This design was run with modified .lib files in place of the original ASAP7 PDK's. Gate delays, capacitances and power were changed (see the excerpt below), so these are not the results of the original ASAP7. The PDK's .lef, .gds and wire RC files are unchanged.

File: src/rtl/cpu_pkg.sv
// cpu_pkg: ISA opcode constants, ALU opcode and control sequencer state encoding.
package cpu_pkg;
    localparam logic [4:0] OP_LD   = 5'b00000;
    localparam logic [4:0] OP_LDI  = 5'b00001;
    localparam logic [4:0] OP_ST   = 5'b00010;
    localparam logic [4:0] OP_IN   = 5'b10110;
    localparam logic [4:0] OP_OUT  = 5'b10111;
    localparam logic [4:0] OP_NOP  = 5'b11010;
    localparam logic [4:0] OP_HALT = 5'b11011;
    localparam logic [4:0] ALU_ADD = 5'd3;
    typedef enum logic [3:0] {
        RESET_S, F0, F1, F2, DEC, IN0, OUT0, A0, A1, A2, LDI2, LD3, LD4, ST3, ST4, HALT_S
    } state_t;
endpackage

File: src/rtl/control_sequencer.sv
// control_sequencer: hardwired Moore control unit sequencing fetch and execute
// of ld/ldi/st/in/out/nop/halt for the System datapath.
module control_sequencer
    import cpu_pkg::*;
#(
    parameter int DATA_WIDTH = 32
) (
    input  logic                  Clock,
    input  logic                  clear,
    input  logic [DATA_WIDTH-1:0] ir,
    output logic                  PCout,
    output logic                  Zlo_out,
    output logic                  MDRout,
    output logic                  Cout,
    output logic                  BAout,
    output logic                  Rout,
    output logic                  MARin,
    output logic                  Zin,
    output logic                  PCin,
    output logic                  MDRin,
    output logic                  IRin,
    output logic                  Yin,
    output logic                  Rin,
    output logic                  Gra,
    output logic                  Grb,
    output logic                  IncPC,
    output logic [4:0]            opcode,
    output logic                  Mem_Read,
    output logic                  Mem_Write,
    output logic                  Mem_enable512x32,
    output logic                  inport_data_ready,
    output logic                  outport_in,
    output logic                  run,
    output logic                  illegal
);
    state_t     r_state, w_next;
    logic [4:0] r_op;
    logic       r_illegal;
    logic [4:0] w_ir_op;
    logic       w_legal;
    logic       w_unused;

    assign w_ir_op  = ir[DATA_WIDTH-1 -: 5];
    assign w_unused = ^ir[DATA_WIDTH-6:0];
    assign w_legal  = w_ir_op inside {OP_LD, OP_LDI, OP_ST, OP_IN, OP_OUT, OP_NOP, OP_HALT};

    always_ff @(posedge Clock or negedge clear) begin
        if (!clear) begin
            r_state   <= RESET_S;
            r_op      <= OP_NOP;
            r_illegal <= 1'b0;
        end else begin
            r_state <= w_next;
            if (r_state == DEC) begin
                r_op <= w_ir_op;
                if (!w_legal)
                    r_illegal <= 1'b1;
            end
        end
    end

    always_comb begin
        w_next = r_state;
        case (r_state)
            RESET_S: w_next = F0;
            F0:      w_next = F1;
            F1:      w_next = F2;
            F2:      w_next = DEC;
            DEC: begin
                case (w_ir_op)
                    OP_LD, OP_LDI, OP_ST: w_next = A0;
                    OP_IN:                w_next = IN0;
                    OP_OUT:               w_next = OUT0;
                    OP_NOP:               w_next = F0;
                    default:              w_next = HALT_S;
                endcase
            end
            A0:      w_next = A1;
            A1:      w_next = (r_op == OP_LDI) ? LDI2 : A2;
            A2:      w_next = (r_op == OP_LD) ? LD3 : ST3;
            LD3:     w_next = LD4;
            ST3:     w_next = ST4;
            HALT_S:  w_next = HALT_S;
            default: w_next = F0;
        endcase
    end

    always_comb begin
        PCout = 1'b0; Zlo_out = 1'b0; MDRout = 1'b0; Cout = 1'b0; BAout = 1'b0; Rout = 1'b0;
        MARin = 1'b0; Zin = 1'b0; PCin = 1'b0; MDRin = 1'b0; IRin = 1'b0; Yin = 1'b0; Rin = 1'b0;
        Gra = 1'b0; Grb = 1'b0; IncPC = 1'b0; opcode = ALU_ADD;
        Mem_Read = 1'b0; Mem_Write = 1'b0; Mem_enable512x32 = 1'b0;
        inport_data_ready = 1'b0; outport_in = 1'b0;
        run = (r_state != RESET_S) && (r_state != HALT_S);
        illegal = r_illegal;
        case (r_state)
            F0:   begin PCout = 1'b1; IncPC = 1'b1; MARin = 1'b1; Zin = 1'b1; end
            F1:   begin Zlo_out = 1'b1; PCin = 1'b1; MDRin = 1'b1; Mem_Read = 1'b1; Mem_enable512x32 = 1'b1; end
            F2:   begin MDRout = 1'b1; IRin = 1'b1; end
            IN0:  begin Gra = 1'b1; Rin = 1'b1; inport_data_ready = 1'b1; end
            OUT0: begin Gra = 1'b1; Rout = 1'b1; outport_in = 1'b1; end
            A0:   begin Grb = 1'b1; BAout = 1'b1; Yin = 1'b1; end
            A1:   begin Cout = 1'b1; opcode = ALU_ADD; Zin = 1'b1; end
            A2:   begin Zlo_out = 1'b1; MARin = 1'b1; end
            LDI2: begin Zlo_out = 1'b1; Gra = 1'b1; Rin = 1'b1; end
            LD3:  begin Mem_Read = 1'b1; Mem_enable512x32 = 1'b1; MDRin = 1'b1; end
            LD4:  begin MDRout = 1'b1; Gra = 1'b1; Rin = 1'b1; end
            ST3:  begin Gra = 1'b1; Rout = 1'b1; MDRin = 1'b1; end
            ST4:  begin Mem_Write = 1'b1; Mem_enable512x32 = 1'b1; end
            default: ;
        endcase
    end
endmodule
File: config.mk
export PLATFORM = asap7
export DESIGN_NAME = control_sequencer
export DESIGN_NICKNAME = d
export VERILOG_FILES = /design/src/rtl/cpu_pkg.sv /design/src/rtl/control_sequencer.sv
export SDC_FILE = /design/constraint.sdc
export NUM_CORES = 1
export LEC_CHECK = 0
export ABC_AREA = 0
export BUFFER_PORTS_ARGS = -buffer_cell BUFx3_ASAP7_75t_R
export CAP_MARGIN = 20
export CORE_ASPECT_RATIO = 0.8
export CORE_MARGIN = 0.75
export CORE_UTILIZATION = 30
export CORNER = TC
export DETAILED_ROUTE_END_ITERATION = 8
export GPL_TIMING_DRIVEN = 1
export PLACE_DENSITY_LB_ADDON = 0.2
export SLEW_MARGIN = 20
export SYNTH_ARGS = -nofsm -noshare
export SYNTH_HDL_FRONTEND = slang
export SYNTH_SLANG_ARGS = --single-unit
export TC_NLDM_LIB_FILES = /design/modified/asap7sc7p5t_AO_RVT_TT_nldm_211120.lib /design/modified/asap7sc7p5t_INVBUF_RVT_TT_nldm_220122.lib /design/modified/asap7sc7p5t_OA_RVT_TT_nldm_211120.lib /design/modified/asap7sc7p5t_SIMPLE_RVT_TT_nldm_211120.lib /design/modified/asap7sc7p5t_SEQ_RVT_TT_nldm_220123.lib
File: constraint.sdc
# times in ps, capacitances in fF
create_clock -name Clock -period 280 [get_ports Clock]
set_input_delay 84 -clock Clock [delete_from_list [all_inputs] [get_ports Clock]]
set_output_delay 84 -clock Clock [all_outputs]
set_load 3 [all_outputs]
File: asap7_excerpts/config.mk
# Excerpt of asap7/config.mk
# The design's config.mk overrides what is set with ?=.
export DONT_USE_CELLS          = *x1p*_ASAP7* *xp*_ASAP7*
export DONT_USE_CELLS          += SDF* ICG*
export IO_PLACER_H             ?= M4
export IO_PLACER_V             ?= M5
export PLACE_DENSITY ?= 0.60
export MIN_ROUTING_LAYER       ?= M2
export MIN_CLK_ROUTING_LAYER   ?= M4
export MAX_ROUTING_LAYER       ?= M7
File: asap7_excerpts/tech.lef
# Excerpt of asap7/lef/asap7_tech_1x_201209.lef
LAYER M1
  TYPE ROUTING ;
  DIRECTION VERTICAL ;
  PITCH 0.036 ;
  WIDTH 0.018 ;
END M1
LAYER M2
  TYPE ROUTING ;
  DIRECTION HORIZONTAL ;
  WIDTH 0.018 ;
  PITCH 0.045 0.036 ;
END M2
LAYER M3
  TYPE ROUTING ;
  DIRECTION VERTICAL ;
  PITCH 0.036 ;
  WIDTH 0.018 ;
END M3
LAYER M4
  TYPE ROUTING ;
  DIRECTION HORIZONTAL ;
  PITCH 0.048 ;
  WIDTH 0.024 ;
END M4
LAYER M5
  TYPE ROUTING ;
  DIRECTION VERTICAL ;
  PITCH 0.048 ;
  WIDTH 0.024 ;
END M5
LAYER M6
  TYPE ROUTING ;
  DIRECTION HORIZONTAL ;
  PITCH 0.064 ;
  WIDTH 0.032 ;
END M6
LAYER M7
  TYPE ROUTING ;
  DIRECTION VERTICAL ;
  PITCH 0.064 ;
  WIDTH 0.032 ;
  TYPE ROUTING ;
  DIRECTION VERTICAL ;
END M7
# Excerpt of asap7/lef/asap7sc7p5t_28_R_1x_220121a.lef
SITE asap7sc7p5t
  CLASS CORE ;
  SIZE 0.054 BY 0.270 ;
END asap7sc7p5t
File: asap7_excerpts/setRC.tcl
# Excerpt of asap7/setRC.tcl
# kohm/um and fF/um, for estimates until the routed wires are extracted.
set_layer_rc -layer M2 -resistance 4.62311E-02 -capacitance 1.84542E-01
set_layer_rc -layer M3 -resistance 3.63251E-02 -capacitance 1.53955E-01
set_layer_rc -layer M4 -resistance 2.03083E-02 -capacitance 1.89434E-01
set_layer_rc -layer M5 -resistance 1.93005E-02 -capacitance 1.71593E-01
set_layer_rc -layer M6 -resistance 1.18619E-02 -capacitance 1.76146E-01
set_layer_rc -layer M7 -resistance 1.25311E-02 -capacitance 1.47030E-01
set_wire_rc -signal -resistance 3.23151E-02 -capacitance 1.73323E-01
set_wire_rc -clock -resistance 5.13971E-02 -capacitance 1.44549E-01
File: asap7_excerpts/modified/cells.lib
/* modified .lib (not the original values) */
/* Excerpt of the modified library that the flow read. It holds, for a selection of cell families,
   the type with the most total area after synthesis of the first run. Some cells of the worst setup
   path after synthesis of the first run are included. Delay tables are given for some arcs of that
   path, cut to the rows and columns near its slews and loads. The other tables are samples, cut to
   their first index points. All files have the units and conditions of the first. Other cells,
   attributes and tables are omitted. */
/* /design/modified/asap7sc7p5t_AO_RVT_TT_nldm_211120.lib (modified) */
library (asap7sc7p5t_AO_RVT_TT_nldm_211120) {
  delay_model : table_lookup;
  capacitive_load_unit (1,ff);
  leakage_power_unit : "1pW";
  time_unit : "1ps";
  voltage_unit : "1V";
  input_threshold_pct_fall : 50;
  input_threshold_pct_rise : 50;
  nom_voltage : 0.7;
  output_threshold_pct_fall : 50;
  output_threshold_pct_rise : 50;
  slew_lower_threshold_pct_fall : 10;
  slew_lower_threshold_pct_rise : 10;
  slew_upper_threshold_pct_fall : 90;
  slew_upper_threshold_pct_rise : 90;
  lu_table_template (delay_template_7x7_x1) {
    variable_1 : input_net_transition;
    variable_2 : total_output_net_capacitance;
  }
  power_lut_template (power_template_7x7_x1) {
    variable_1 : input_transition_time;
    variable_2 : total_output_net_capacitance;
  }
  cell (AO21x1_ASAP7_75t_R) {
    area : 0.08748;
    leakage_power () {
      value : 92.2131;
    }
    pin (Y) {
      direction : output;
      function : "(A1 * A2) + (B)";
      max_capacitance : 46.08;
      timing () {
        related_pin : "A1";
        timing_sense : positive_unate;
        timing_type : combinational;
        cell_rise (delay_template_7x7_x1) {
          index_1 ("5, 10, 20");
          index_2 ("0.72, 1.44, 2.88");
          values ( \
            "14.3042, 17.1118, 22.2134", \
            "15.2547, 18.0609, 23.1578", \
            "17.0006, 19.8098, 24.9171" \
          );
        }
      }
      internal_power () {
        related_pin : "B";
        when : "(!A1 * !A2)";
        rise_power (power_template_7x7_x1) {
          index_1 ("5, 10, 20");
          index_2 ("0.72, 1.44");
          values ( \
            "0.107136, 0.111434", \
            "0.102727, 0.106781", \
            "0.0984062, 0.101823" \
          );
        }
      }
    }
    pin (A1) {
      direction : input;
      capacitance : 0.533784;
    }
    pin (A2) {
      direction : input;
      capacitance : 0.547219;
    }
    pin (B) {
      direction : input;
      capacitance : 0.547908;
    }
  }
}
/* /design/modified/asap7sc7p5t_INVBUF_RVT_TT_nldm_220122.lib (modified) */
library (asap7sc7p5t_INVBUF_RVT_TT_nldm_211120) {
  lu_table_template (delay_template_7x7_x1) {
    variable_1 : input_net_transition;
    variable_2 : total_output_net_capacitance;
  }
  cell (BUFx2_ASAP7_75t_R) {
    area : 0.0729;
    pin (Y) {
      direction : output;
      function : "A";
      max_capacitance : 92.16;
      timing () {
        related_pin : "A";
        timing_sense : positive_unate;
        timing_type : combinational;
        cell_rise (delay_template_7x7_x1) {
          index_1 ("5, 10, 20, 40");
          index_2 ("1.44, 2.88, 5.76");
          values ( \
            "15.5966, 18.6502, 24.1528", \
            "17.2338, 20.2232, 25.8266", \
            "20.209, 23.2187, 28.6969", \
            "25.1425, 28.2464, 33.7818" \
          );
        }
      }
    }
    pin (A) {
      direction : input;
      capacitance : 0.502222;
    }
  }
  cell (BUFx6f_ASAP7_75t_R) {
    area : 0.1458;
    leakage_power () {
      value : 233.285;
    }
    pin (Y) {
      direction : output;
      function : "A";
      max_capacitance : 184.32;
      timing () {
        related_pin : "A";
        timing_sense : positive_unate;
        timing_type : combinational;
        cell_fall (delay_template_7x7_x1) {
          index_1 ("10, 20, 40, 80");
          index_2 ("5.76, 11.52");
          values ( \
            "18.1419, 21.5703", \
            "21.3658, 24.7945", \
            "26.9381, 30.4859", \
            "34.6831, 38.379" \
          );
        }
      }
    }
    pin (A) {
      direction : input;
      capacitance : 1.1307;
    }
  }
  cell (INVx1_ASAP7_75t_R) {
    area : 0.04374;
    leakage_power () {
      value : 41.9502;
    }
    pin (Y) {
      direction : output;
      function : "!A";
      max_capacitance : 46.08;
      timing () {
        related_pin : "A";
        timing_sense : negative_unate;
        timing_type : combinational;
        cell_rise (delay_template_7x7_x1) {
          index_1 ("10, 20, 40");
          index_2 ("1.44, 2.88, 5.76");
          values ( \
            "7.66649, 11.4265, 18.9671", \
            "10.0773, 13.9686, 21.422", \
            "13.6611, 18.6358, 26.3749" \
          );
        }
      }
    }
    pin (A) {
      direction : input;
      capacitance : 0.626127;
    }
  }
}
/* /design/modified/asap7sc7p5t_OA_RVT_TT_nldm_211120.lib (modified) */
library (asap7sc7p5t_OA_RVT_TT_nldm_211120) {
  lu_table_template (delay_template_7x7_x1) {
    variable_1 : input_net_transition;
    variable_2 : total_output_net_capacitance;
  }
  cell (OA21x2_ASAP7_75t_R) {
    area : 0.10206;
    leakage_power () {
      value : 202.717;
    }
    pin (Y) {
      direction : output;
      function : "(A1 * B) + (A2 * B)";
      max_capacitance : 92.16;
      timing () {
        related_pin : "A1";
        timing_sense : positive_unate;
        timing_type : combinational;
        cell_rise (delay_template_7x7_x1) {
          index_1 ("5, 10, 20");
          index_2 ("1.44, 2.88, 5.76");
          values ( \
            "18.7211, 21.9943, 27.6755", \
            "20.0709, 23.3419, 29.0161", \
            "23.009, 26.2303, 31.9145" \
          );
        }
      }
    }
    pin (A1) {
      direction : input;
      capacitance : 0.804292;
    }
    pin (A2) {
      direction : input;
      capacitance : 0.848092;
    }
    pin (B) {
      direction : input;
      capacitance : 0.830348;
    }
  }
}
/* /design/modified/asap7sc7p5t_SIMPLE_RVT_TT_nldm_211120.lib (modified) */
library (asap7sc7p5t_SIMPLE_RVT_TT_nldm_211120) {
  lu_table_template (delay_template_7x7_x1) {
    variable_1 : input_net_transition;
    variable_2 : total_output_net_capacitance;
  }
  power_lut_template (power_template_7x7_x1) {
    variable_1 : input_transition_time;
    variable_2 : total_output_net_capacitance;
  }
  cell (AND2x2_ASAP7_75t_R) {
    area : 0.08748;
    leakage_power () {
      value : 116.833;
    }
    pin (Y) {
      direction : output;
      function : "(A * B)";
      max_capacitance : 92.16;
      timing () {
        related_pin : "B";
        timing_sense : positive_unate;
        timing_type : combinational;
        cell_rise (delay_template_7x7_x1) {
          index_1 ("10, 20, 40");
          index_2 ("2.88, 5.76, 11.52");
          values ( \
            "21.4432, 26.8986, 37.1351", \
            "24.0719, 29.5435, 39.7676", \
            "28.5812, 34.1157, 44.3033" \
          );
        }
      }
      internal_power () {
        related_pin : "B";
        rise_power (power_template_7x7_x1) {
          index_1 ("5, 10, 20");
          index_2 ("1.44, 2.88, 5.76");
          values ( \
            "0.187354, 0.195836, 0.204521", \
            "0.183735, 0.192124, 0.201008", \
            "0.177217, 0.182085, 0.189833" \
          );
        }
      }
    }
    pin (A) {
      direction : input;
      capacitance : 0.710489;
    }
    pin (B) {
      direction : input;
      capacitance : 0.773693;
    }
  }
  cell (AND3x1_ASAP7_75t_R) {
    area : 0.08748;
    pin (Y) {
      direction : output;
      function : "(A * B * C)";
      max_capacitance : 46.08;
      timing () {
        related_pin : "B";
        timing_sense : positive_unate;
        timing_type : combinational;
        cell_rise (delay_template_7x7_x1) {
          index_1 ("10, 20, 40");
          index_2 ("1.44, 2.88, 5.76");
          values ( \
            "24.2201, 29.8339, 40.1231", \
            "26.1693, 31.7751, 42.0538", \
            "29.6678, 35.3591, 45.6995" \
          );
        }
      }
    }
    pin (A) {
      direction : input;
      capacitance : 0.86694;
    }
    pin (B) {
      direction : input;
      capacitance : 0.812932;
    }
    pin (C) {
      direction : input;
      capacitance : 0.811866;
    }
  }
  cell (MAJx2_ASAP7_75t_R) {
    area : 0.13122;
    leakage_power () {
      value : 206.473;
    }
    pin (Y) {
      direction : output;
      function : "(A * B) + (A * C) + (B * C)";
      max_capacitance : 92.16;
      timing () {
        related_pin : "A";
        timing_sense : positive_unate;
        timing_type : combinational;
        cell_rise (delay_template_7x7_x1) {
          index_1 ("5, 10");
          index_2 ("1.44, 2.88");
          values ( \
            "19.1897, 22.5949", \
            "20.496, 23.8944" \
          );
        }
      }
    }
    pin (A) {
      direction : input;
      capacitance : 0.579689;
    }
    pin (B) {
      direction : input;
      capacitance : 1.09388;
    }
    pin (C) {
      direction : input;
      capacitance : 0.93024;
    }
  }
  cell (NAND2x1_ASAP7_75t_R) {
    area : 0.08748;
    leakage_power () {
      value : 71.1637;
    }
    pin (Y) {
      direction : output;
      function : "(!A) + (!B)";
      max_capacitance : 46.08;
      timing () {
        related_pin : "A";
        timing_sense : negative_unate;
        timing_type : combinational;
        cell_rise (delay_template_7x7_x1) {
          index_1 ("5, 10, 20");
          index_2 ("0.72, 1.44, 2.88");
          values ( \
            "6.12249, 7.87137, 11.2825", \
            "7.13457, 8.94086, 12.3406", \
            "9.29291, 11.0652, 14.507" \
          );
        }
      }
    }
    pin (A) {
      direction : input;
      capacitance : 1.04959;
    }
    pin (B) {
      direction : input;
      capacitance : 1.04975;
    }
  }
  cell (NOR2x1_ASAP7_75t_R) {
    area : 0.08748;
    leakage_power () {
      value : 59.9058;
    }
    pin (Y) {
      direction : output;
      function : "(!A * !B)";
      max_capacitance : 46.08;
      timing () {
        related_pin : "A";
        timing_sense : negative_unate;
        timing_type : combinational;
        cell_rise (delay_template_7x7_x1) {
          index_1 ("5, 10, 20");
          index_2 ("0.72, 1.44, 2.88");
          values ( \
            "5.60268, 7.29635, 10.6329", \
            "6.51035, 8.2174, 11.5713", \
            "7.95149, 9.85099, 13.2229" \
          );
        }
      }
    }
    pin (A) {
      direction : input;
      capacitance : 1.42193;
    }
    pin (B) {
      direction : input;
      capacitance : 1.4444;
    }
  }
  cell (OR2x2_ASAP7_75t_R) {
    area : 0.08748;
    leakage_power () {
      value : 117.145;
    }
    pin (Y) {
      direction : output;
      function : "(A) + (B)";
      max_capacitance : 92.16;
      timing () {
        related_pin : "A";
        timing_sense : positive_unate;
        timing_type : combinational;
        cell_rise (delay_template_7x7_x1) {
          index_1 ("5, 10, 20");
          index_2 ("1.44, 2.88");
          values ( \
            "12.1486, 14.3638", \
            "13.3069, 15.5326", \
            "15.518, 17.7149" \
          );
        }
      }
    }
    pin (A) {
      direction : input;
      capacitance : 0.481381;
    }
    pin (B) {
      direction : input;
      capacitance : 0.494726;
    }
  }
  cell (TIEHIx1_ASAP7_75t_R) {
    area : 0.04374;
    leakage_power () {
      value : 0.587478;
    }
    pin (H) {
      direction : output;
      function : "1";
    }
  }
  cell (XOR2x2_ASAP7_75t_R) {
    area : 0.16038;
    leakage_power () {
      value : 145.97;
    }
    pin (Y) {
      direction : output;
      function : "(A * !B) + (!A * B)";
      max_capacitance : 92.16;
      timing () {
        related_pin : "A";
        timing_sense : positive_unate;
        timing_type : combinational;
        when : "!B";
        cell_rise (delay_template_7x7_x1) {
          index_1 ("5, 10");
          index_2 ("1.44, 2.88");
          values ( \
            "23.2933, 27.2437", \
            "24.5131, 28.4608" \
          );
        }
      }
    }
    pin (A) {
      direction : input;
      capacitance : 1.30759;
    }
    pin (B) {
      direction : input;
      capacitance : 1.38028;
    }
  }
}
/* /design/modified/asap7sc7p5t_SEQ_RVT_TT_nldm_220123.lib (modified) */
library (asap7sc7p5t_SEQ_RVT_TT_nldm_220123) {
  lu_table_template (delay_template_7x7) {
    variable_1 : input_net_transition;
    variable_2 : total_output_net_capacitance;
  }
  power_lut_template (passive_power_template_7x1) {
    variable_1 : input_transition_time;
  }
  cell (DFFASRHQNx1_ASAP7_75t_R) {
    area : 0.37908;
    leakage_power () {
      value : 199.103;
    }
    pin (QN) {
      direction : output;
      function : "IQN";
      max_capacitance : 46.08;
      timing () {
        related_pin : "CLK";
        timing_sense : non_unate;
        timing_type : rising_edge;
        cell_fall (delay_template_7x7) {
          index_1 ("5, 10");
          index_2 ("2.88, 5.76");
          values ( \
            "46.3791, 55.6453", \
            "47.5723, 56.8384" \
          );
        }
      }
    }
    pin (CLK) {
      direction : input;
      capacitance : 0.573995;
      internal_power () {
        when : "(!D * !RESETN * !SETN * !QN)";
        rise_power (passive_power_template_7x1) {
          index_1 ("5, 10");
          values ( \
            "0.485965, 0.480677" \
          );
        }
      }
    }
    pin (D) {
      direction : input;
      capacitance : 0.696482;
    }
    pin (RESETN) {
      direction : input;
      capacitance : 0.91734;
    }
    pin (SETN) {
      direction : input;
      capacitance : 1.33852;
    }
    ff (IQN,IQNN) {
      clear : "!SETN";
      clocked_on : "CLK";
      next_state : "!D";
      preset : "!RESETN";
    }
  }
}
The following results are with the modified .lib, not the original.
# --- The excerpt's cells in the synthesized netlist of the first run ---
synth_cells_by_type:
  columns: ["cell", "count", "area_um2"]
  rows:
  - ["DFFASRHQNx1", 10, 3.791]
  - ["AO21x1", 13, 1.137]
  - ["AND2x2", 10, 0.875]
  - ["AND3x1", 10, 0.875]
  - ["BUFx6f", 5, 0.729]
  - ["BUFx2", 9, 0.656]
  - ["NOR2x1", 7, 0.612]
  - ["NAND2x1", 4, 0.350]
  - ["XOR2x2", 2, 0.321]
  - ["INVx1", 7, 0.306]
  - ["OR2x2", 3, 0.262]
  - ["OA21x2", 2, 0.204]
  - ["MAJx2", 1, 0.131]
  - ["TIEHIx1", 1, 0.044]
  - ["types not in the excerpt (17)", 24, 2.799]
  - ["total", 108, 13.093]

# --- Worst setup path after synthesis of the first run, arc by arc ---
# Ideal clock, no wire load.
synth_path_start:
  path_type: "register -> output"
  launch_clk_at_ps: 0.0
synth_arcs:
  columns: ["cell", "pins", "edges", "in_slew_ps", "fanout", "load_cap_fF", "arc_delay_ps", "out_arrival_ps"]
  rows:
  - ["DFFASRHQNx1", "CLK->QN", "rise->fall", 0.0, 3, 3.19, 46.2, 46.2]
  - ["BUFx6f", "A->Y", "fall->fall", 27.7, 10, 9.63, 25.8, 72.0]
  - ["INVx1", "A->Y", "fall->rise", 14.6, 7, 4.62, 17.1, 89.1]
  - ["AND3x1", "B->Y", "rise->rise", 28.4, 3, 4.32, 38.4, 127.6]
  - ["AND2x2", "B->Y", "rise->rise", 37.6, 2, 3.50, 29.2, 156.8]
  - ["BUFx2", "A->Y", "rise->rise", 18.4, 1, 3.00, 23.0, 179.8]
synth_path_end:
  arrival_ps: 179.8
  required_time_ps: 196.0
  setup_slack_ps: 16.2

The following results are with the modified .lib, not the original.
==> flow_summary.json, run 1 <==
{
  "clkSlewWorstSetupHoldPaths_ps": 20,
  "worstHoldPathCells": 1,
  "dpl.hpwl_um": 219.5,
  "drive_above_1_share_pct": 47.02,
  "holdWs_ps": 47.26,
  "drt-pass1-iter-count": 4,
  "route.detailed.drc": 0,
  "outcome": "complete, but fails checks",
  "synth.area.top_cells": "DFFASRHQNx1 (29%), AO21x1 (8.7%), AND2x2 (6.7%), AND3x1 (6.7%), BUFx6f (5.6%)",
  "violations": "setup timing",
  "max_freq_mhz": 3474,
  "synth_common_cells": "AO21x1 (13), AND2x2 (10), AND3x1 (10), DFFASRHQNx1 (10), BUFx2 (9)",
  "dr.first_iter.drc_count": 34,
  "ys_ff_latch": 10,
  "cp_num_buf_inv": 1,
  "cts-root-buf": "BUFx2",
  "finalCritPeriodShare_pct": 102.8,
  "htreeDepth": 1,
  "synth.distinct_cells": 31,
  "viasPerCell": 5.772,
  "regToRegStartpoint": "r_state[0]$_DFF_PN0_",
  "row_count": 21,
  "worst_path_dominant_cell_family": "flip-flops",
  "setup_viol": 4,
  "postLayoutSetupSlackWorst_ps": -7.858,
  "hold_viol": 0,
  "die_area_sq_um": 65.84,
  "worstHoldStart": "r_op[0]$_DFFE_PN0P_",
  "fin_skew_ps": 2.637,
  "setup-tns-final_ps": -17.89,
  "seqCellArea_sq_um": 3.791,
  "io_buffers": 29,
  "grt_usage_pct": 5.474,
  "netlist_instances": 108,
  "synth_top_area_cell": "DFFASRHQNx1",
  "worstPathRequired_ps": 196,
  "path_class": "reg -> out",
  "crit_fanout": 7,
  "gr-usage-m3_pct": 11.12,
  "multi_input_area_sq_um": 7.348,
  "nNetsFinal": 187,
  "r2r-end": "r_op[3]$_DFFE_PN1P_",
  "cts_hold_buf": 0,
  "hold_path_end": "r_op[0]$_DFFE_PN0P_",
  "synth_top_area_share_pct": 28.95,
  "syn_area_per_cell_sq_um": 0.1212,
  "clockBufferDepth": 2,
  "cap_violations": 0,
  "ys_seq_area_share_pct": 28.95,
  "fp.dieH_um": 7.409,
  "start_kind": "register",
  "max-vdd-ir-drop_mv": 8.650,
  "synth_most_common_cell": "AO21x1",
  "dpl-instance-area_sq_um": 16.43,
  "slew_headroom_pct": 79.12,
  "gp_congestion": 0.4945,
  "crit_chain": "XOR2x2, AO32x1, AO21x2, BUFx6f",
  "cts.sinks": 10,
  "cts_tree": "done",
  "initial_core_util_pct": 31.44,
  "wire_per_inst_um": 1.451,
  "ys_async_sr_fraction_pct": 100.0,
  "ff2ff_path_depth": 5,
  "min_path_type": "reg -> reg",
  "grt_pass1_vias": 1076,
  "num_vias": 1114,
  "synth_area_sq_um": 13.09,
  "crit_arrival_ps": 204,
  "io_pins": 62,
  "grt_max_degree": 14,
  "end_kind": "primary output",
  "post-route-cell-area_sq_um": 17.67,
  "slowest_delay_ps": 60,
  "area_delta_synth_final_pct": 34.97,
  "busiest_layer": "M2",
  "numCtsBuffers": 3,
  "ff2ff_setup_slack_ps": 66,
  "slew_violations": 0,
  "insertion_delay_ps": 36,
  "grt_first_pass_wirelength_um": 459,
  "drtAntennaViolNets": 0,
  "fin_crit_ps": 287.9,
  "ys_warn_count": 1,
  "gr-total-overflow": 0,
  "diodes": 0,
  "wl_um": 280,
  "fp.dieW_um": 8.886,
  "power.density_mw_per_mm2": 33520,
  "num-fill-cells": 218,
  "rsz0062_at_grt": "yes",
  "p_leak_nw": 10.36,
  "grt_use_m4_pct": 2.475,
  "worst_pin_slew_ps": 66.80,
  "core-area_sq_um": 41.64,
  "ys_dominant_reg_cell": "DFFASRHQNx1",
  "m2_usage_pct": 11.62,
  "cpMaxStageDelayCell": "DFFASRHQNx1"
}
## worst max-delay path by stage
stage	cells past startpoint	startpoint	endpoint
floorplan	5	r_state[0]$_DFF_PN0_	PCout
global placement	4	r_state[0]$_DFF_PN0_	Gra
detailed placement	4	r_state[0]$_DFF_PN0_	Gra
CTS	5	r_state[0]$_DFF_PN0_	MDRin
global route	5	r_state[0]$_DFF_PN0_	MDRin
finish	4	r_state[0]$_DFF_PN0_	Gra
## repair_timing
item                                    CTS  global route
endpoints found under the setup margin    6             8
gates resized for setup                   4             4
pin swaps                                 2             1
setup buffers                             7             1
## cell usage in the layout (no fill, tap or decap), types with 3 or more instances in the layout
cell type	instances
TIEHIx1	12
AO21x1	13
DFFASRHQNx1	10
NAND2x1	4
NOR2x1	7
TIELOx1	3
BUFx6f	5
OR3x1	3
BUFx3	38
INVx1	6
AND3x1	10
AND2x2	9
AND4x1	4
BUFx2	3
OR2x2	3
## area by class of cell
class	instances	share of cell area (%)
Tap cell	42	6.931
Tie cell	15	3.713
Timing Repair Buffer	43	22.94
Multi-Input combinational cell	72	41.58
Inverter	8	2.145
Clock buffer	3	1.238
Sequential cell	10	21.45
## sequential cells by signal, indices dropped and copies added (netlist names)
name / count
illegal: 1
r_state: 4
r_op: 5
## power by group
group | leakage [nW] | internal [mW] | switching [mW]
registers | 1.23 | 0.134 | 0.0291
logic | 9.01 | 0.218 | 0.185
clock network | 0.117 | 0.0115 | 0.0154
## layer usage
layer	wire length (um)	part of all wire, %	vias up
M7	0	0	-
M6	0	0	0
M5	20	7.1	0
M4	23	8.2	21
M3	125	45	71
M2	111	40	589
M1	-	-	433
## per-stage QoR
step	utilization [%]	instances	setup WS, ps	power [mW]
floorplan	-	121	16.21	0.4516
global placement	39.46	182	24.22	0.5209
detailed placement	39.46	182	24.54	0.5211
CTS	42.02	192	-6.605	0.5845
global route	42.44	193	-15.65	0.6129
finish	42.44	193	-7.858	0.5923
## logic make-up (layout without fill, tap and decap cells)
kind of cell,count (synthesis),count (layout),synth area share (%)
AOI/OAI and AO/OA,25,25,21.16
xor gates and xnor gates,3,3,3.786
adders and majority gates,1,1,1.002
buffers and inverters,24,54,14.81
DFF,10,10,28.95
other,2,15,0.6682
and+or+nand+nor,43,43,29.62
## worst reg2reg max path, stage delays in order (launching register included)
cell	delay, ps
DFFASRHQNx1	58
BUFx6f	23
AND2x4	19
AND3x1	48
BUFx3	34
AO21x1	19
Power figures use the tool's default switching activity.
==> run 2, diff against run 1 <==
- PLACE_DENSITY_LB_ADDON: 0.2 -> unset
The following results are with the modified .lib, not the original.
==> run 2 against run 1 <==
  * The run still ends with setup timing unresolved
  * Largest power group unchanged
  * Maximum frequency grew 1.5%
  * Combinational power up 11%
  * Critical path depth up 1
  * Wire length is 8.9% higher
==> flow_summary.json, run 2 (synthesized netlist as in run 1, its figures left out) <==
{
  "gp_congestion": 0.4828,
  "path_class": "reg -> out",
  "power.density_mw_per_mm2": 33810,
  "hold_viol": 0,
  "io_buffers": 29,
  "io_pins": 62,
  "largest_reg_flops": 5,
  "fp.dieH_um": 7.409,
  "crit_arrival_ps": 200,
  "grt_use_m4_pct": 0.6980,
  "slew_violations": 0,
  "rsz0062_at_grt": "yes",
  "num_vias": 1186,
  "route.detailed.drc": 0,
  "clkSlewWorstSetupHoldPaths_ps": 19,
  "fin_skew_ps": 2.245,
  "fin_crit_ps": 283.7,
  "cap_violations": 0,
  "drive_above_1_share_pct": 51.57,
  "dpl.hpwl_um": 235,
  "dr.first_iter.drc_count": 38,
  "die_area_sq_um": 65.84,
  "row_count": 21,
  "cts-root-buf": "BUFx2",
  "drt-pass1-iter-count": 2,
  "worstPathRequired_ps": 196,
  "insertion_delay_ps": 35,
  "slew_headroom_pct": 84.00,
  "grt_usage_pct": 5.671,
  "end_kind": "primary output",
  "initial_core_util_pct": 31.44,
  "internal_power_mw": 0.3924,
  "m2_usage_pct": 11.81,
  "p_sw_mw": 0.2420,
  "finalCritPeriodShare_pct": 101.3,
  "worst_pin_slew_ps": 51.20,
  "grt_max_degree": 11,
  "cts.sinks": 10,
  "postLayoutSetupSlackWorst_ps": -3.690,
  "start_kind": "register",
  "htreeDepth": 1,
  "p_leak_nw": 11.33,
  "violations": "setup timing",
  "fp.dieW_um": 8.886,
  "largest-register": "r_op",
  "setup_viol": 1,
  "switching_share_pct": 38.15,
  "core-area_sq_um": 41.64,
  "wire_per_inst_um": 1.517,
  "gr-total-overflow": 0,
  "setup-tns-final_ps": -3.690,
  "wl_um": 305,
  "min_path_type": "reg -> reg",
  "clkPwrFrac_pct": 4.2,
  "layout_common_cells": "BUFx3 (43), AO21x1 (13), TIEHIx1 (12)",
  "outcome": "complete, but fails checks",
  "grt_pass1_vias": 1185,
  "max_freq_mhz": 3525,
  "final_common_cell": "BUFx3",
  "nNetsFinal": 195,
  "diodes": 0,
  "cts_tree": "done",
  "busiest_layer": "M3",
  "viasPerCell": 5.900,
  "clockBufferDepth": 2,
  "cts_hold_buf": 0,
  "num-fill-cells": 221,
  "max-vdd-ir-drop_mv": 8.352,
  "numCtsBuffers": 3,
  "drtAntennaViolNets": 0,
  "gr-usage-m3_pct": 12.16,
  "grt_first_pass_wirelength_um": 485,
  "crit_fanout": 7,
  "holdWs_ps": 47.94,
  "area_delta_synth_final_pct": 43.32,
  "combPwrFrac_pct": 70.6,
  "seq_power_share_pct": 25.2
}
==> run 2: layout make-up <==
type	count	area (sq um)	area share (%)
multi-input cells	72	7.538	40.17
repair buffers	51	4.928	26.26
flip-flops and latches	10	3.791	20.20
well taps	42	1.225	6.527
tie cells	15	0.6561	3.496
inverters	8	0.4082	2.176
clock buffers	3	0.2187	1.165
==> run 2: power by group through the flow <==
stage | registers, mW | clock network, mW | logic (mW)
finish | 0.160 | 0.0265 | 0.448
global route | 0.161 | 0.0277 | 0.466
CTS | 0.159 | 0.0264 | 0.407
detailed placement | 0.169 | 0 | 0.359
global placement | 0.169 | 0 | 0.358
floorplan | 0.156 | 0 | 0.296
==> run 2: stage by stage <==
stage | instance area [sq um] | worst slack (ps) | std cells | power, mW | util [%]
floorplan | 13.66 | 16.21 | 121 | 0.4516 | -
global placement | 16.61 | 18.68 | 184 | 0.5269 | 39.88
detailed placement | 16.61 | 17.65 | 184 | 0.5283 | 39.88
CTS | 17.76 | -2.444 | 194 | 0.5925 | 42.65
global route | 18.76 | -8.498 | 201 | 0.6548 | 45.06
finish | 18.76 | -3.690 | 201 | 0.6344 | 45.06
==> run 2: worst paths after layout <==
path	from	endpoint	slack [ps]	cells past startpoint
hold reg to reg	illegal$_DFFE_PN0P_	illegal$_DFFE_PN0P_	48	2
max in group asynchronous	clear	r_op[3]$_DFFE_PN1P_	207	1
min in group asynchronous	clear	r_op[2]$_DFFE_PN0P_	50	1
setup / recovery	r_state[1]$_DFF_PN0_	Gra	-4	5
setup reg to reg	r_state[3]$_DFF_PN0_	r_op[2]$_DFFE_PN0P_	82	5
hold / removal	illegal$_DFFE_PN0P_	illegal$_DFFE_PN0P_	48	2
==> run 2: timing repair <==
action | in CTS | in global routing
setup buffers | 7 | 7
resized for setup | 7 | 8
endpoints found under the setup margin | 10 | 7
pin swaps | 2 | 1
==> run 2: layer usage <==
layer	vias up	routed length (um)
M1	450	-
M2	639	113
M3	69	150
M4	28	14
M5	0	26
M6	0	0
M7	-	0
==> run 2: critical path, stage by stage, from the launching register on <==
cell and delay, ps:
DFFASRHQNx1 60, INVx1 13, AND2x2 22, AO32x1 29, AO21x2 23, BUFx6f 16
==> run 3, diff against run 2 <==
- CORE_MARGIN: 0.75 -> 1
- CTS_BUF_LIST: unset -> BUFx16f_ASAP7_75t_R
The following results are with the modified .lib, not the original.
==> run 3 against run 2 <==
  * The flow now finishes without violations
  * Sequential share of layout area down 0.40 points
  * Largest power group unchanged
  * Register-to-register slack worse by 7 ps
  * Utilization up 0.91 points
  * Non-clock buffer count up 1
  * Global-route usage down 0.65 points
  * Largest cell class unchanged
==> flow_summary.json, run 3 (synthesized netlist as in run 1, its figures left out) <==
{
  "outcome": "completed",
  "grt_usage_pct": 5.019,
  "grt_first_pass_wirelength_um": 476,
  "finalCritPeriodShare_pct": 99.39,
  "cts_tree": "done",
  "row_count": 21,
  "core-area_sq_um": 41.64,
  "worstPathRequired_ps": 196,
  "io_buffers": 29,
  "nNetsFinal": 196,
  "viasPerCell": 5.754,
  "rsz0062_at_grt": "yes",
  "area_delta_synth_final_pct": 46.21,
  "post-route-cell-area_sq_um": 19.14,
  "worstHoldPathCells": 1,
  "dp_slack_ps": 24.82,
  "drt-pass1-iter-count": 2,
  "io_pins": 62,
  "setup_viol": 0,
  "drive_above_1_share_pct": 50.31,
  "cts.sinks": 10,
  "cts-root-buf": "BUFx16f",
  "end_kind": "primary output",
  "start_kind": "register",
  "fp.dieH_um": 7.909,
  "ff2ff_path_depth": 7,
  "dpl-instance-area_sq_um": 16.52,
  "max_freq_mhz": 3593,
  "slew_headroom_pct": 83.53,
  "worst_pin_slew_ps": 52.69,
  "wl_um": 305,
  "fin_skew_ps": 1.027,
  "max-vdd-ir-drop_mv": 8.464,
  "power.density_mw_per_mm2": 36120,
  "fin_crit_ps": 278.3,
  "setup-tns-final_ps": 0,
  "htreeDepth": 1,
  "p_leak_nw": 11.54,
  "final_common_cell": "BUFx3",
  "wire_per_inst_um": 1.502,
  "largest_reg_flops": 5,
  "num_vias": 1168,
  "grt_max_degree": 11,
  "numCtsBuffers": 3,
  "ff2ff_setup_slack_ps": 76,
  "holdWs_ps": 48.39,
  "largest-register": "r_op",
  "fp.dieW_um": 9.386,
  "drtAntennaViolNets": 0,
  "gp_congestion": 0.4709,
  "die_area_sq_um": 74.23,
  "grt_pass1_vias": 1080,
  "dr.first_iter.drc_count": 26,
  "cap_violations": 0,
  "cts_hold_buf": 0,
  "route.detailed.drc": 0,
  "clockBufferDepth": 2,
  "initial_core_util_pct": 31.44,
  "clkSlewWorstSetupHoldPaths_ps": 8,
  "crit_arrival_ps": 194,
  "insertion_delay_ps": 31,
  "path_class": "reg -> out",
  "dpl.hpwl_um": 232.7,
  "postLayoutSetupSlackWorst_ps": 1.696,
  "crit_fanout": 5,
  "slew_violations": 0,
  "gr-total-overflow": 0,
  "hold_viol": 0,
  "layout_common_cells": "BUFx3 (49), AO21x1 (13), TIEHIx1 (12)",
  "diodes": 0,
  "min_path_type": "reg -> reg"
}
==> run 3: changes by cell type in the layout (fill, tap and decap cells not counted), moves of 2 or more <==
cell	before	now
BUFx3	43	49
BUFx6f	8	3
BUFx16f	0	3
BUFx2	3	0
AND2x2	7	9
AND2x4	3	1
==> run 3: stage by stage <==
stage | power (mW) | cells | util (%)
detailed placement | 0.5264 | 183 | 39.67
global route | 0.7114 | 203 | 45.97
floorplan | 0.4516 | 121 | -
global placement | 0.5255 | 183 | 39.67
CTS | 0.6463 | 192 | 43.31
finish | 0.6915 | 203 | 45.97
==> run 3: path summary, 6_finish.rpt <==
check,start,end
min in group asynchronous,clear,illegal$_DFFE_PN0P_
hold / removal,r_op[0]$_DFFE_PN0P_,r_op[0]$_DFFE_PN0P_
setup / recovery,r_state[3]$_DFF_PN0_,MDRin
hold reg to reg,r_op[0]$_DFFE_PN0P_,r_op[0]$_DFFE_PN0P_
setup reg to reg,r_state[0]$_DFF_PN0_,r_state[0]$_DFF_PN0_
max in group asynchronous,clear,r_op[3]$_DFFE_PN1P_
==> run 3: area by class of cell <==
cell class,instances,area (sq um)
tap,42,1.225
tie,15,0.6561
clock inverter,1,0.05832
timing repair buffer,52,4.724
fill,202,22.50
clock buffer,3,0.9623
inverter,8,0.3791
multi-input combinational,72,7.348
sequential,10,3.791
==> run 3: routing by layer <==
metal / vias up / GRT usage [%] / wire [um]
M1: 453 / - / -
M2: 615 / 10.29 / 108
M3: 70 / 10.21 / 149
M4: 30 / 1.270 / 20
M5: 0 / 2.855 / 27
M6: 0 / 0 / 0
M7: - / 0 / 0
==> run 3: repair_timing <==
item | CTS | global route
setup endpoints to repair | 6 | 5
setup buffers | 5 | 11
pin swaps | 0 | 2
gates resized for setup | 2 | 4
cloned | 0 | 0
endpoints found under the hold margin | 0 | 0
==> run 3: power breakdown <==
part	internal [mW]	total [mW]	leakage, nW	switching (mW)
clock	0.0786	0.102	0.917	0.0235
combinational	0.234	0.424	9.39	0.190
sequential	0.135	0.165	1.23	0.0302
==> run 3: critical path, cell delays in order (launching register included) <==
cell,delay (ps)
DFFASRHQNx1,55
XOR2x2,44
BUFx3,16
NOR2x1,8
AO21x1,20
BUFx3,19
